===== config.mk =====
export PLATFORM = ihp-sg13g2
export DESIGN_NAME = prim_clock_gate_ctrl
export DESIGN_NICKNAME = d
export VERILOG_FILES = /design/src/rtl/prim_clock_gate_ctrl.sv
export SDC_FILE = /design/constraint.sdc
export NUM_CORES = 1
export LEC_CHECK = 0
export BUFFER_PORTS_ARGS = -buffer_cell sg13g2_buf_4
export CAP_MARGIN = 20
export CORE_UTILIZATION = 40
export DETAILED_ROUTE_END_ITERATION = 7
export HOLD_SLACK_MARGIN = 0.05
export PLACE_DENSITY = 0.8
export SETUP_SLACK_MARGIN = 0.1
export SKIP_LAST_GASP = 1
export SYNTH_ARGS = -nofsm -noshare
export SYNTH_HDL_FRONTEND = slang
export SYNTH_SLANG_ARGS = --single-unit

===== constraint.sdc =====
create_clock -name clk_i -period 2 [get_ports clk_i]
set_input_delay 0.3 -clock clk_i [delete_from_list [all_inputs] [get_ports clk_i]]
set_output_delay 0.3 -clock clk_i [all_outputs]
set_load 0.01 [all_outputs]

===== src/rtl/prim_clock_gate_ctrl.sv =====
// Per-channel clock gating with demand/hold FSM and glitch-free latch-based gates.
// Optional per-channel gated-cycle statistics are built when PRIM_CLKGATE_STATS_EN is defined.
module prim_clock_gate_ctrl #(
  parameter int NumCh      = 4,
  parameter int HoldCycles = 8
) (
  input  logic                  clk_i,
  input  logic                  rst_ni,
  input  logic                  test_en_i,
  input  logic                  force_on_i,
  input  logic [NumCh-1:0]      en_i,
  output logic [NumCh-1:0]      ack_o,
  output logic [NumCh-1:0]      clk_o,
  output logic [NumCh*16-1:0]   gated_cnt_o
);

  // state   | meaning
  // StOff   | clock gated, waiting for demand
  // StOn    | clock running on demand or force
  // StHold  | demand gone, clock kept running until hold counter expires
  typedef enum logic [1:0] {
    StOff  = 2'd0,
    StOn   = 2'd1,
    StHold = 2'd2
  } state_e;

  localparam int CntW = (HoldCycles > 0) ? $clog2(HoldCycles + 1) : 1;
  localparam logic [CntW-1:0] HoldLoad = (HoldCycles > 0) ? CntW'(HoldCycles - 1) : '0;

  state_e            state_q [NumCh];
  state_e            state_d [NumCh];
  logic [CntW-1:0]   cnt_q   [NumCh];
  logic [CntW-1:0]   cnt_d   [NumCh];
  logic [NumCh-1:0]  gate_en_q;
  logic [NumCh-1:0]  gate_en_d;
  logic [NumCh-1:0]  en_latch;

  always_comb begin
    for (int i = 0; i < NumCh; i++) begin
      state_d[i]   = state_q[i];
      cnt_d[i]     = cnt_q[i];
      case (state_q[i])
        StOn: begin
          if (!(en_i[i] || force_on_i)) begin
            if (HoldCycles == 0) begin
              state_d[i] = StOff;
            end else begin
              state_d[i] = StHold;
              cnt_d[i]   = HoldLoad;
            end
          end
        end
        StHold: begin
          if (en_i[i] || force_on_i) begin
            state_d[i] = StOn;
          end else if (cnt_q[i] == '0) begin
            state_d[i] = StOff;
          end else begin
            cnt_d[i] = cnt_q[i] - CntW'(1);
          end
        end
        default: begin
          if (en_i[i] || force_on_i) state_d[i] = StOn;
        end
      endcase
      gate_en_d[i] = (state_d[i] != StOff);
    end
  end

  always_ff @(posedge clk_i or negedge rst_ni) begin
    if (!rst_ni) begin
      for (int i = 0; i < NumCh; i++) begin
        state_q[i] <= StOff;
        cnt_q[i]   <= '0;
      end
      gate_en_q <= '0;
    end else begin
      for (int i = 0; i < NumCh; i++) begin
        state_q[i] <= state_d[i];
        cnt_q[i]   <= cnt_d[i];
      end
      gate_en_q <= gate_en_d;
    end
  end

  assign ack_o = gate_en_q;

  // Latch is transparent only while clk_i is low, so the AND never sees an enable change in the high phase.
  always_latch begin
    if (!clk_i) en_latch = gate_en_q | {NumCh{test_en_i}};
  end

  assign clk_o = {NumCh{clk_i}} & en_latch;

`ifdef PRIM_CLKGATE_STATS_EN
  logic [15:0] stat_q [NumCh];
  logic [15:0] stat_d [NumCh];

  always_comb begin
    for (int i = 0; i < NumCh; i++) begin
      stat_d[i] = stat_q[i];
      if (!gate_en_q[i] && (stat_q[i] != 16'hFFFF)) stat_d[i] = stat_q[i] + 16'd1;
    end
  end

  always_ff @(posedge clk_i or negedge rst_ni) begin
    if (!rst_ni) begin
      for (int i = 0; i < NumCh; i++) stat_q[i] <= '0;
    end else begin
      for (int i = 0; i < NumCh; i++) stat_q[i] <= stat_d[i];
    end
  end

  for (genvar g = 0; g < NumCh; g++) begin : g_stat_out
    assign gated_cnt_o[16*g +: 16] = stat_q[g];
  end
`else
  assign gated_cnt_o = '0;
`endif

endmodule


==> summary.md, run 1 <==
| Metric | Value |
|---|---|
| Hpwl dp | 4530 um |
| Max_cap viols | 0 |
| Die Height | 125 um |
| Leading cell type in the layout, fill and taps excluded | tielo |
| # diodes | 0 |
| DR pass1 iterations | 4 |
| Fillers | 477 |
| Yosys warning total | 1 |
| Taps Inserted | 0 |
| GRT overflow | 0 |
| # hold bufs at CTS | 0 |
| Post-Syn Area per Cell | 14.1 sq um |
| Seq cells post-synth | 32 |
| CP Data Arrival Time | 1660 ps |
| Unrepaired setup endpoints after global routing | true |
| Clock slew at reported path FFs | 40 ps |
| Initial antenna violation count | 0 |
| Setup Skew | 4.08 ps |
| Num ports | 80 |
| Net Sw Frac | 20.8% |
| Slowest stage cell, crit path | dllrq_1 |
| Cell Count, Final, Fillers Out | 266 |
| Leak | 267 nW |
| Final core utilization | 47.5% |
| First-pass GRT wire length | 8920 um |
| CTS tree | built |
| Final TNS setup | 0 ps |
| DIE AREA | 15600 sq um |
| WS Path Type | latch -> out |
| GRT Total Usage | 5.46% |
| Pwr per Cell Area | 427 nW/um^2 |
| Worst-skew pair later-pin latency | 300 ps |
| Hold Crit Class | in -> async |
| WL Metal2 | 3380 um |
| Commonest non-fill, non-tap cells in the layout | tielo (64), dfrbpq_1 (28), buf_4 (25), nand2_1 (15), a21oi_1 (15) |
| Final number of hold-violating endpoints | 0 |
| Clock share of power | 40.7% |
| Iteration-0 DRC Markers | 81 |
| Crit path required time | 1700 ps |
| Final wirelength | 5750 um |
| Critical-path cell list | and2_2 -> buf_8 |
| Area growth from synthesis to layout | 14.6% |
| # Post-CTS Setup Buffers | 0 |
| DRC viols | 0 |
| Comb pwr share | 6.0% |
| Placed cells | 250 |
| Synth unique cells | 29 |
| Nets | 273 |
| Gate Count Post-Synth | 228 |
| PortBufs | 15 |
| Critical path's largest stage delay | 230 ps |
| Via density | 5.01 |
| Placer Congestion | 0.491 |
| Pins Over Slew Limit | 0 |
| Vias | 1332 |
| Max-fanout violation count | 0 |
| Die X-Extent | 125 um |
| Switching power total | 0.000328 W |
| Post-synth top flop | dfrbpq_1 |
| Worst setup SP type | latch |
| Combined buffer and inverter count along the critical path | 1 |
| Slew @ Worst Pin | 230 ps |
| Min Hold Slack | 193 ps |
| Relative slew slack | 90.8% |
| Critical path startpoint | en_latch[1] |
| WL Metal3 | 2240 um |
| Number of global-route vias before repair | 1363 |
| WL/cell | 21.6 um |
| Worst Path Max Fanout | 1 |
| Post-Synthesis Cell Area | 3220 sq um |
| # rows | 23 |
| Core box area | 7760 sq um |
| Sequential Power Share | 53.2% |
| Final setup vio count | 0 |
| VDD IR max | 5.27 mV |
| Initial Util | 41.5% |
| Largest net degree at the start of global routing | 9 |
| Delay-heaviest family, CP | latches |
| Element type at the critical path end | primary output |
| Metal4 WL | 133 um |
| Int Power | 0.00125 W |
| FF-to-FF Start | ack_o[2] |
| Final ANT Viol Nets | 0 |
| Share of cells above drive strength 1 | 13.5% |
| Status | finished clean |
==> flip-flops by register name (all words and copies together) (netlist names) <==
| register | count |
|---|---|
| ack_o | 4 |
| cnt_q | 16 |
| en_latch | 4 |
| state_q | 8 |
==> routing by layer <==
| metal | track usage, % | share of wire [%] |
|---|---|---|
| Metal3 | 7.31 | 39 |
| Metal5 | 0 | 0 |
| Metal2 | 15.5 | 59 |
| Metal4 | 0.184 | 2.3 |
==> cells in the mapped netlist, drive strengths merged (2+ instances only) <==
cell,number,area (sq um)
buf,65,510
dfrbpq,28,1370
nor2,16,127
a21oi,15,136
nand2,15,109
o21ai,11,99.8
and2,8,72.6
inv,8,43.5
nor3,8,94.3
or2,7,65.3
nand2b,5,45.4
nand3,5,45.4
nor2b,5,45.4
nor4,5,54.4
a21o,4,50.8
a221oi,4,58.1
a22oi,4,43.4
and3,4,50.8
dllrq,4,116
nand4,2,21.8
==> logic make-up after synthesis <==
logic type             after synthesis  synth area share (%)
multiplexers                         1                 0.564
latches                              4                  3.61
flip-flops                          28                  42.6
other                                2                 0.451
AND/OR/NAND/NOR                     82                  23.5
AO/OA/AOI/OAI                       38                  12.1
buffers and inverters               73                  17.2
==> through the flow <==
step / power [W] / cell area, sq um / setup slack (ps)
after floorplan: 0.000980 / 3700 / 393
after global placement: 0.00107 / 3450 / 325
after detailed placement: 0.00107 / 3450 / 314
after CTS: 0.00158 / 3690 / 40.9
after global routing: 0.00166 / 3690 / -13.1
final: 0.00158 / 3690 / 38.9
==> area by class of cell <==
cell class	instances	area, sq um	area share, %
Sequential cell	32	1490	40.3
Multi-Input combinational cell	121	1160	31.6
Tie cell	68	494	13.4
Clock buffer	20	296	8.02
Timing Repair Buffer	17	203	5.51
Inverter	8	43.5	1.18
==> repair_timing <==
action / CTS / global route
endpoints found under the setup margin: 8 / 8
resized for setup: 3 / 1
pin swaps: 4 / 0
==> final timing paths <==
kind,slack [ps],depth (start not counted),to
worst max-delay path,40,2,clk_o[1]
max in group asynchronous,1270,3,cnt_q[10]
worst min-delay path,190,1,state_q[4]
worst max register to register,670,1,en_latch[2]
worst min register to register,280,1,cnt_q[7]
min in group clk_i,200,2,en_latch[2]
==> power groups by stage <==
| stage | logic, W | clock network, W | registers, W |
|---|---|---|---|
| 2_1_floorplan | 0.0000879 | 0.0000534 | 0.000839 |
| 3_3_place_gp | 0.0000870 | 0.000136 | 0.000845 |
| 3_5_place_dp | 0.0000892 | 0.000136 | 0.000846 |
| 4_1_cts | 0.0000894 | 0.000649 | 0.000839 |
| 5_1_grt | 0.000108 | 0.000706 | 0.000843 |
| 6_report | 0.0000949 | 0.000642 | 0.000840 |
Power figures use the tool's default switching activity.
==> run 2, diff against run 1 <==
--- a/config.mk
+++ b/config.mk
@@ -5,6 +5,7 @@
 export SDC_FILE = /design/constraint.sdc
 export NUM_CORES = 1
 export LEC_CHECK = 0
+export ABC_AREA = 1
 export BUFFER_PORTS_ARGS = -buffer_cell sg13g2_buf_4
 export CAP_MARGIN = 20
 export CORE_UTILIZATION = 40
==> run 2 against run 1 <==
Against the previous run:
- first-iteration DRC count increased by 1.2%
- sequential cell count unchanged
- setup slack improved by 8.1 ps
- non-clock buffer count decreased by 3
- die area increased by 0.20%
- core utilization increased by 0.82 points
- global-route usage decreased by 0.092 points
- highest routed layer unchanged
- combinational power increased by 58%
- clock-buffer cell count unchanged
==> summary.md, run 2 <==
| Metric | Value |
|---|---|
| Status | finished clean |
| Max-fanout violation count | 0 |
| Delay-heaviest family, CP | latches |
| Metal4 WL | 43 um |
| Relative slew slack | 91.5% |
| Post-Synthesis Cell Area | 3230 sq um |
| DIE AREA | 15600 sq um |
| Post-Syn Area per Cell | 12.3 sq um |
| Fillers | 473 |
| Setup Skew | 5.08 ps |
| FF-to-FF Start | ack_o[0] |
| Final worst slack | 47.0 ps |
| Critical-path cell list | nand2_2 -> inv_2 -> buf_8 |
| Worst setup SP type | latch |
| Max_cap viols | 0 |
| WL Metal2 | 3250 um |
| Critical path's largest stage delay | 240 ps |
| Initial antenna violation count | 0 |
| Share of cells above drive strength 1 | 17.7% |
| Clock slew at reported path FFs | 40 ps |
| First-pass GRT wire length | 8820 um |
| Initial Util | 41.6% |
| Largest family of logic cells by synthesized area | simple AND/OR/NAND/NOR gates |
| Vias | 1336 |
| # diodes | 0 |
| VDD IR max | 5.39 mV |
| Core box area | 7760 sq um |
| WL/cell | 18.9 um |
| Worst Path Max Fanout | 1 |
| Leak | 266 nW |
| Gate Count Post-Synth | 263 |
| Register name with the most flops | cnt_q |
| Commonest non-fill, non-tap cells in the layout | tielo (64), nand2_1 (60), inv_1 (29), nand3_1 (28), dfrbpq_1 (28) |
| Max FFs per register | 16 |
| Top Metal Used | Metal4 |
| Die X-Extent | 125 um |
| Crit path required time | 1700 ps |
| Largest net degree at the start of global routing | 9 |
| CP Data Arrival Time | 1650 ps |
| Final setup vio count | 0 |
| Synth unique cells | 16 |
| Slew @ Worst Pin | 213 ps |
| Synth top cells by count | buf_1 (64), nand2_1 (64), inv_1 (33), dfrbpq_1 (28), nand3_1 (28) |
| Place WS | 330 ps |
| Hold Crit Class | in -> async |
| Slowest stage cell, crit path | dllrq_1 |
| Leading cell type in the layout, fill and taps excluded | tielo |
| Mux share of post-synthesis cell area | 0% |
| Compound-cell area share of the yosys netlist | 2.25% |
| Iteration-0 DRC Markers | 82 |
| Nets | 306 |
| Synth top area share | 42.5% |
| Yosys warning total | 1 |
| Worst-skew pair later-pin latency | 300 ps |
| # Post-CTS Setup Buffers | 0 |
| Final ANT Viol Nets | 0 |
| Post-synth top flop | dfrbpq_1 |
| R2r worst-path depth | 1 |
| Power, Total | 0.00175 W |
| Seq cells post-synth | 32 |
| # rows | 23 |
| GRT overflow | 0 |
| DRC viols | 0 |
| Biggest regs | cnt_q: 16 flops, state_q: 8 flops |
| Die Height | 125 um |
| Element type at the critical path end | primary output |
| Biggest area consumer among synthesized cells | dfrbpq_1 |
| Simple-gate share of the synthesized area | 30.4% |
| Synth area leaders | dfrbpq_1 (42%), buf_1 (14%), nand2_1 (14%), nand3_1 (7.9%), inv_1 (5.6%) |
| Critical R2R Capture | en_latch[0] |
| Pwr per Cell Area | 466 nW/um^2 |
| Final wirelength | 5660 um |
| GRT Total Usage | 5.37% |
| CTS tree | built |
| Hpwl dp | 4440 um |
| WS Path Type | latch -> out |
| Via density | 4.47 |
| Final number of hold-violating endpoints | 0 |
| R2r setup slk | 690 ps |
| WL Metal3 | 2360 um |
| Number of global-route vias before repair | 1372 |
| Area growth from synthesis to layout | 16.2% |
| DR pass1 iterations | 4 |
| Placer Congestion | 0.464 |
| Combined buffer and inverter count along the critical path | 2 |
| Taps Inserted | 0 |
| Pins Over Slew Limit | 0 |
| Num ports | 80 |
| XOR/XNOR Fraction of Synth Area | 0% |
| PortBufs | 15 |
| Unrepaired setup endpoints after global routing | true |
[run 2: changes by cell type in the layout (fill, tap and decap cells not counted), sizes merged, moves of 5 or more]
| cell | delta |
|---|---|
| nand2 | +57 |
| inv | +29 |
| nand3 | +23 |
| a21oi | -11 |
| and2 | -8 |
| nor3 | -8 |
| o21ai | -7 |
| or2 | -7 |
| nor4 | -5 |
[run 2: layout make-up]
cell class	instances	area, sq um	share of cell area [%]
clock inverters	4	29.0	0.774
flip-flops and latches	32	1490	39.7
repair buffers	14	183	4.88
inverters	33	187	4.98
multi-input cells	128	1070	28.4
clock buffers	20	305	8.12
tie cells	68	494	13.2
[run 2: worst max-delay path by stage]
stage	startpoint	endpoint	slack, ps	depth (start not counted)
after floorplan	en_latch[0]	clk_o[0]	400	2
after global placement	en_latch[0]	clk_o[0]	330	3
after detailed placement	en_latch[3]	clk_o[3]	330	3
after CTS	en_latch[1]	clk_o[1]	50	3
after global routing	en_latch[1]	clk_o[1]	-10	3
final	en_latch[1]	clk_o[1]	50	3
[run 2: per-stage QoR]
| stage | hold WS (ps) | utilization [%] | area [sq um] | setup TNS, ps | instances |
|---|---|---|---|---|---|
| 2_1_floorplan | 276 | - | 3710 | 0 | 329 |
| 3_3_place_gp | 290 | 44.9 | 3480 | 0 | 283 |
| 3_5_place_dp | 296 | 44.9 | 3480 | 0 | 283 |
| 4_1_cts | 204 | 48.3 | 3750 | 0 | 299 |
| 5_1_grt | 189 | 48.3 | 3750 | -10.3 | 299 |
| 6_report | 217 | 48.3 | 3750 | 0 | 299 |
[run 2: power breakdown]
part           total [W]  switching, W  internal [W]
Sequential      0.000891     0.0000286      0.000863
Combinational   0.000150      0.000103     0.0000465
Clock           0.000707      0.000276      0.000431
Total            0.00175      0.000408       0.00134
[run 2: metal layers]
metal,global-route usage [%],up-vias
Metal1,-,765
Metal2,13.9,561
Metal3,8.30,10
Metal4,0,0
Metal5,0,-
[run 2: kinds of logic (layout without fill, tap and decap cells)]
| family | count (synthesis) | after routing |
|---|---|---|
| buf+inv | 101 | 71 |
| latches | 4 | 4 |
| simple gates | 120 | 120 |
| compound gates | 8 | 8 |
| other cells | 2 | 68 |
| flops | 28 | 28 |
[run 2: what timing repair did]
action / CTS / global route
pin swaps: 3 / 1
gates cloned: 0 / 0
endpoints found under the setup margin: 8 / 8
hold buffers: 0 / 0
gates resized for setup: 11 / 1
==> run 3, diff against run 2 <==
--- a/config.mk
+++ b/config.mk
@@ -9,6 +9,7 @@
 export BUFFER_PORTS_ARGS = -buffer_cell sg13g2_buf_4
 export CAP_MARGIN = 20
 export CORE_UTILIZATION = 40
+export CTS_BUF_LIST = sg13g2_buf_16
 export DETAILED_ROUTE_END_ITERATION = 7
 export HOLD_SLACK_MARGIN = 0.05
 export PLACE_DENSITY = 0.8
==> run 3 against run 2 <==
Against the previous run:
- combinational power is essentially flat
- non-clock buffer count is the same
- total power grew 46%
- worst hold slack gained 76 ps
- design area grew 11%
- critical path depth is the same
- global-route usage grew 0.30 points
- register-to-register slack gained 70 ps
- clock power grew 110%
- critical endpoint is now clk_o[2]
- largest cell class unchanged
- largest power group is now the clock network
==> summary.md, run 3 (synthesized netlist as in run 2, its figures left out) <==
| Metric | Value |
|---|---|
| Clock share of power | 58.9% |
| Largest net degree at the start of global routing | 9 |
| Die X-Extent | 125 um |
| DRC viols | 0 |
| VDD IR max | 4.23 mV |
| Hold Crit Class | in -> async |
| Worst-skew pair later-pin latency | 220 ps |
| Leak | 256 nW |
| # hold bufs at CTS | 0 |
| Delay-heaviest family, CP | latches |
| Final ANT Viol Nets | 0 |
| Num ports | 80 |
| Status | finished clean |
| Commonest non-fill, non-tap cells in the layout | tielo (64), nand2_1 (60), inv_1 (32), nand3_1 (28), dfrbpq_1 (28) |
| WL Metal3 | 2400 um |
| Element type at the critical path end | primary output |
| Critical-path cell list | nand2_2 -> inv_2 -> buf_8 |
| CTS tree | built |
| WS Path Type | latch -> out |
| Nets | 306 |
| Initial Util | 41.6% |
| Vias | 1360 |
| Net Sw Frac | 20.3% |
| Crit path required time | 1700 ps |
| Placed cells | 283 |
| # rows | 23 |
| Final number of hold-violating endpoints | 0 |
| Relative slew slack | 91.2% |
| Final wirelength | 5930 um |
| Initial antenna violation count | 0 |
| Via density | 4.55 |
| Share of cells above drive strength 1 | 17.7% |
| Pwr per Cell Area | 615 nW/um^2 |
| Sequential Power Share | 35.1% |
| Pins Over Slew Limit | 0 |
| Leading cell type in the layout, fill and taps excluded | tielo |
| Unrepaired setup endpoints after global routing | true |
| Comb pwr share | 6.0% |
| Final instance area | 4150 sq um |
| Number of global-route vias before repair | 1372 |
| # diodes | 0 |
| Max_cap viols | 0 |
| Setup Skew | 5.22 ps |
| Slowest stage cell, crit path | dllrq_1 |
| Metal4 WL | 130 um |
| Taps Inserted | 0 |
| First-pass GRT wire length | 9270 um |
| Biggest regs | cnt_q: 16 flops, state_q: 8 flops |
| Die Height | 125 um |
| Fillers | 432 |
| Area growth from synthesis to layout | 28.5% |
| WL/cell | 19.8 um |
| Hpwl dp | 4440 um |
| Cell Count, Final, Fillers Out | 299 |
| Final setup vio count | 0 |
| DR pass1 iterations | 4 |
| Critical path's largest stage delay | 230 ps |
| WL Metal2 | 3400 um |
| GRT overflow | 0 |
| Combined buffer and inverter count along the critical path | 2 |
| Worst setup SP type | latch |
| CP Data Arrival Time | 1620 ps |
| R2r setup slk | 760 ps |
| # Post-CTS Setup Buffers | 0 |
| Int Power | 0.00203 W |
| Worst Path Max Fanout | 1 |
| Power, Total | 0.00255 W |
| Iteration-0 DRC Markers | 90 |
| PortBufs | 15 |
| Switching power total | 0.000518 W |
| Max-fanout violation count | 0 |
| Final TNS setup | 0 ps |
| Cell area after placement | 3480 sq um |
| Register name with the most flops | cnt_q |
| Slew @ Worst Pin | 221 ps |
| Core box area | 7760 sq um |
| GRT Total Usage | 5.67% |
| Max FFs per register | 16 |
| Clock slew at reported path FFs | 20 ps |
| DIE AREA | 15600 sq um |
| Placer Congestion | 0.464 |
==> run 3: cell types whose count changed in the layout (fill, tap and decap cells not counted), sizes merged <==
cell  change
inv       +3
buf       -3
==> run 3: power by group through the flow <==
stage	Combinational (W)	Sequential, W	Clock [W]
2_1_floorplan	0.000131	0.000893	0.0000518
3_3_place_gp	0.000139	0.000897	0.000134
3_5_place_dp	0.000143	0.000899	0.000134
4_1_cts	0.000146	0.000896	0.00151
5_1_grt	0.000176	0.000902	0.00156
6_report	0.000153	0.000895	0.00150
==> run 3: routing by layer <==
metal   up-vias  global-route usage [%]  share of wire, %
Metal2      564                    14.7                57
Metal5        -                       0                 0
Metal1      764                       -                 -
Metal3       32                    8.66                40
Metal4        0                  0.0920               2.2
==> run 3: layout make-up <==
| type | count | area (sq um) | area share, % |
|---|---|---|---|
| Multi-Input combinational cell | 128 | 1070 | 25.7 |
| Clock buffer | 17 | 684 | 16.5 |
| Sequential cell | 32 | 1490 | 35.9 |
| Timing Repair Buffer | 14 | 183 | 4.42 |
| Tie cell | 68 | 494 | 11.9 |
| Inverter | 33 | 187 | 4.51 |
| Clock inverter | 7 | 45.4 | 1.09 |
==> run 3: worst paths after layout <==
path	from	end	depth (start not counted)
min	rst_ni	cnt_q[1]	1
min in group clk_i	cnt_q[10]	cnt_q[10]	2
min reg2reg	cnt_q[10]	cnt_q[10]	2
max	en_latch[2]	clk_o[2]	3
max in group asynchronous	rst_ni	ack_o[0]	3
max reg2reg	ack_o[0]	en_latch[0]	1
==> run 3: what timing repair did <==
action / in CTS / in global routing
gates cloned: 0 / 0
pin swaps: 4 / 1
hold endpoints to repair: 0 / 0
endpoints found under the setup margin: 8 / 8
gates resized for setup: 12 / 0
==> run 3: stage by stage <==
stage / hold WS, ps / util, % / worst slack, ps
6_report: 294 / 53.4 / 81.6
5_1_grt: 286 / 53.4 / 41.0
4_1_cts: 285 / 53.4 / 70.2
3_5_place_dp: 296 / 44.9 / 330
3_3_place_gp: 290 / 44.9 / 331
2_1_floorplan: 276 / - / 397
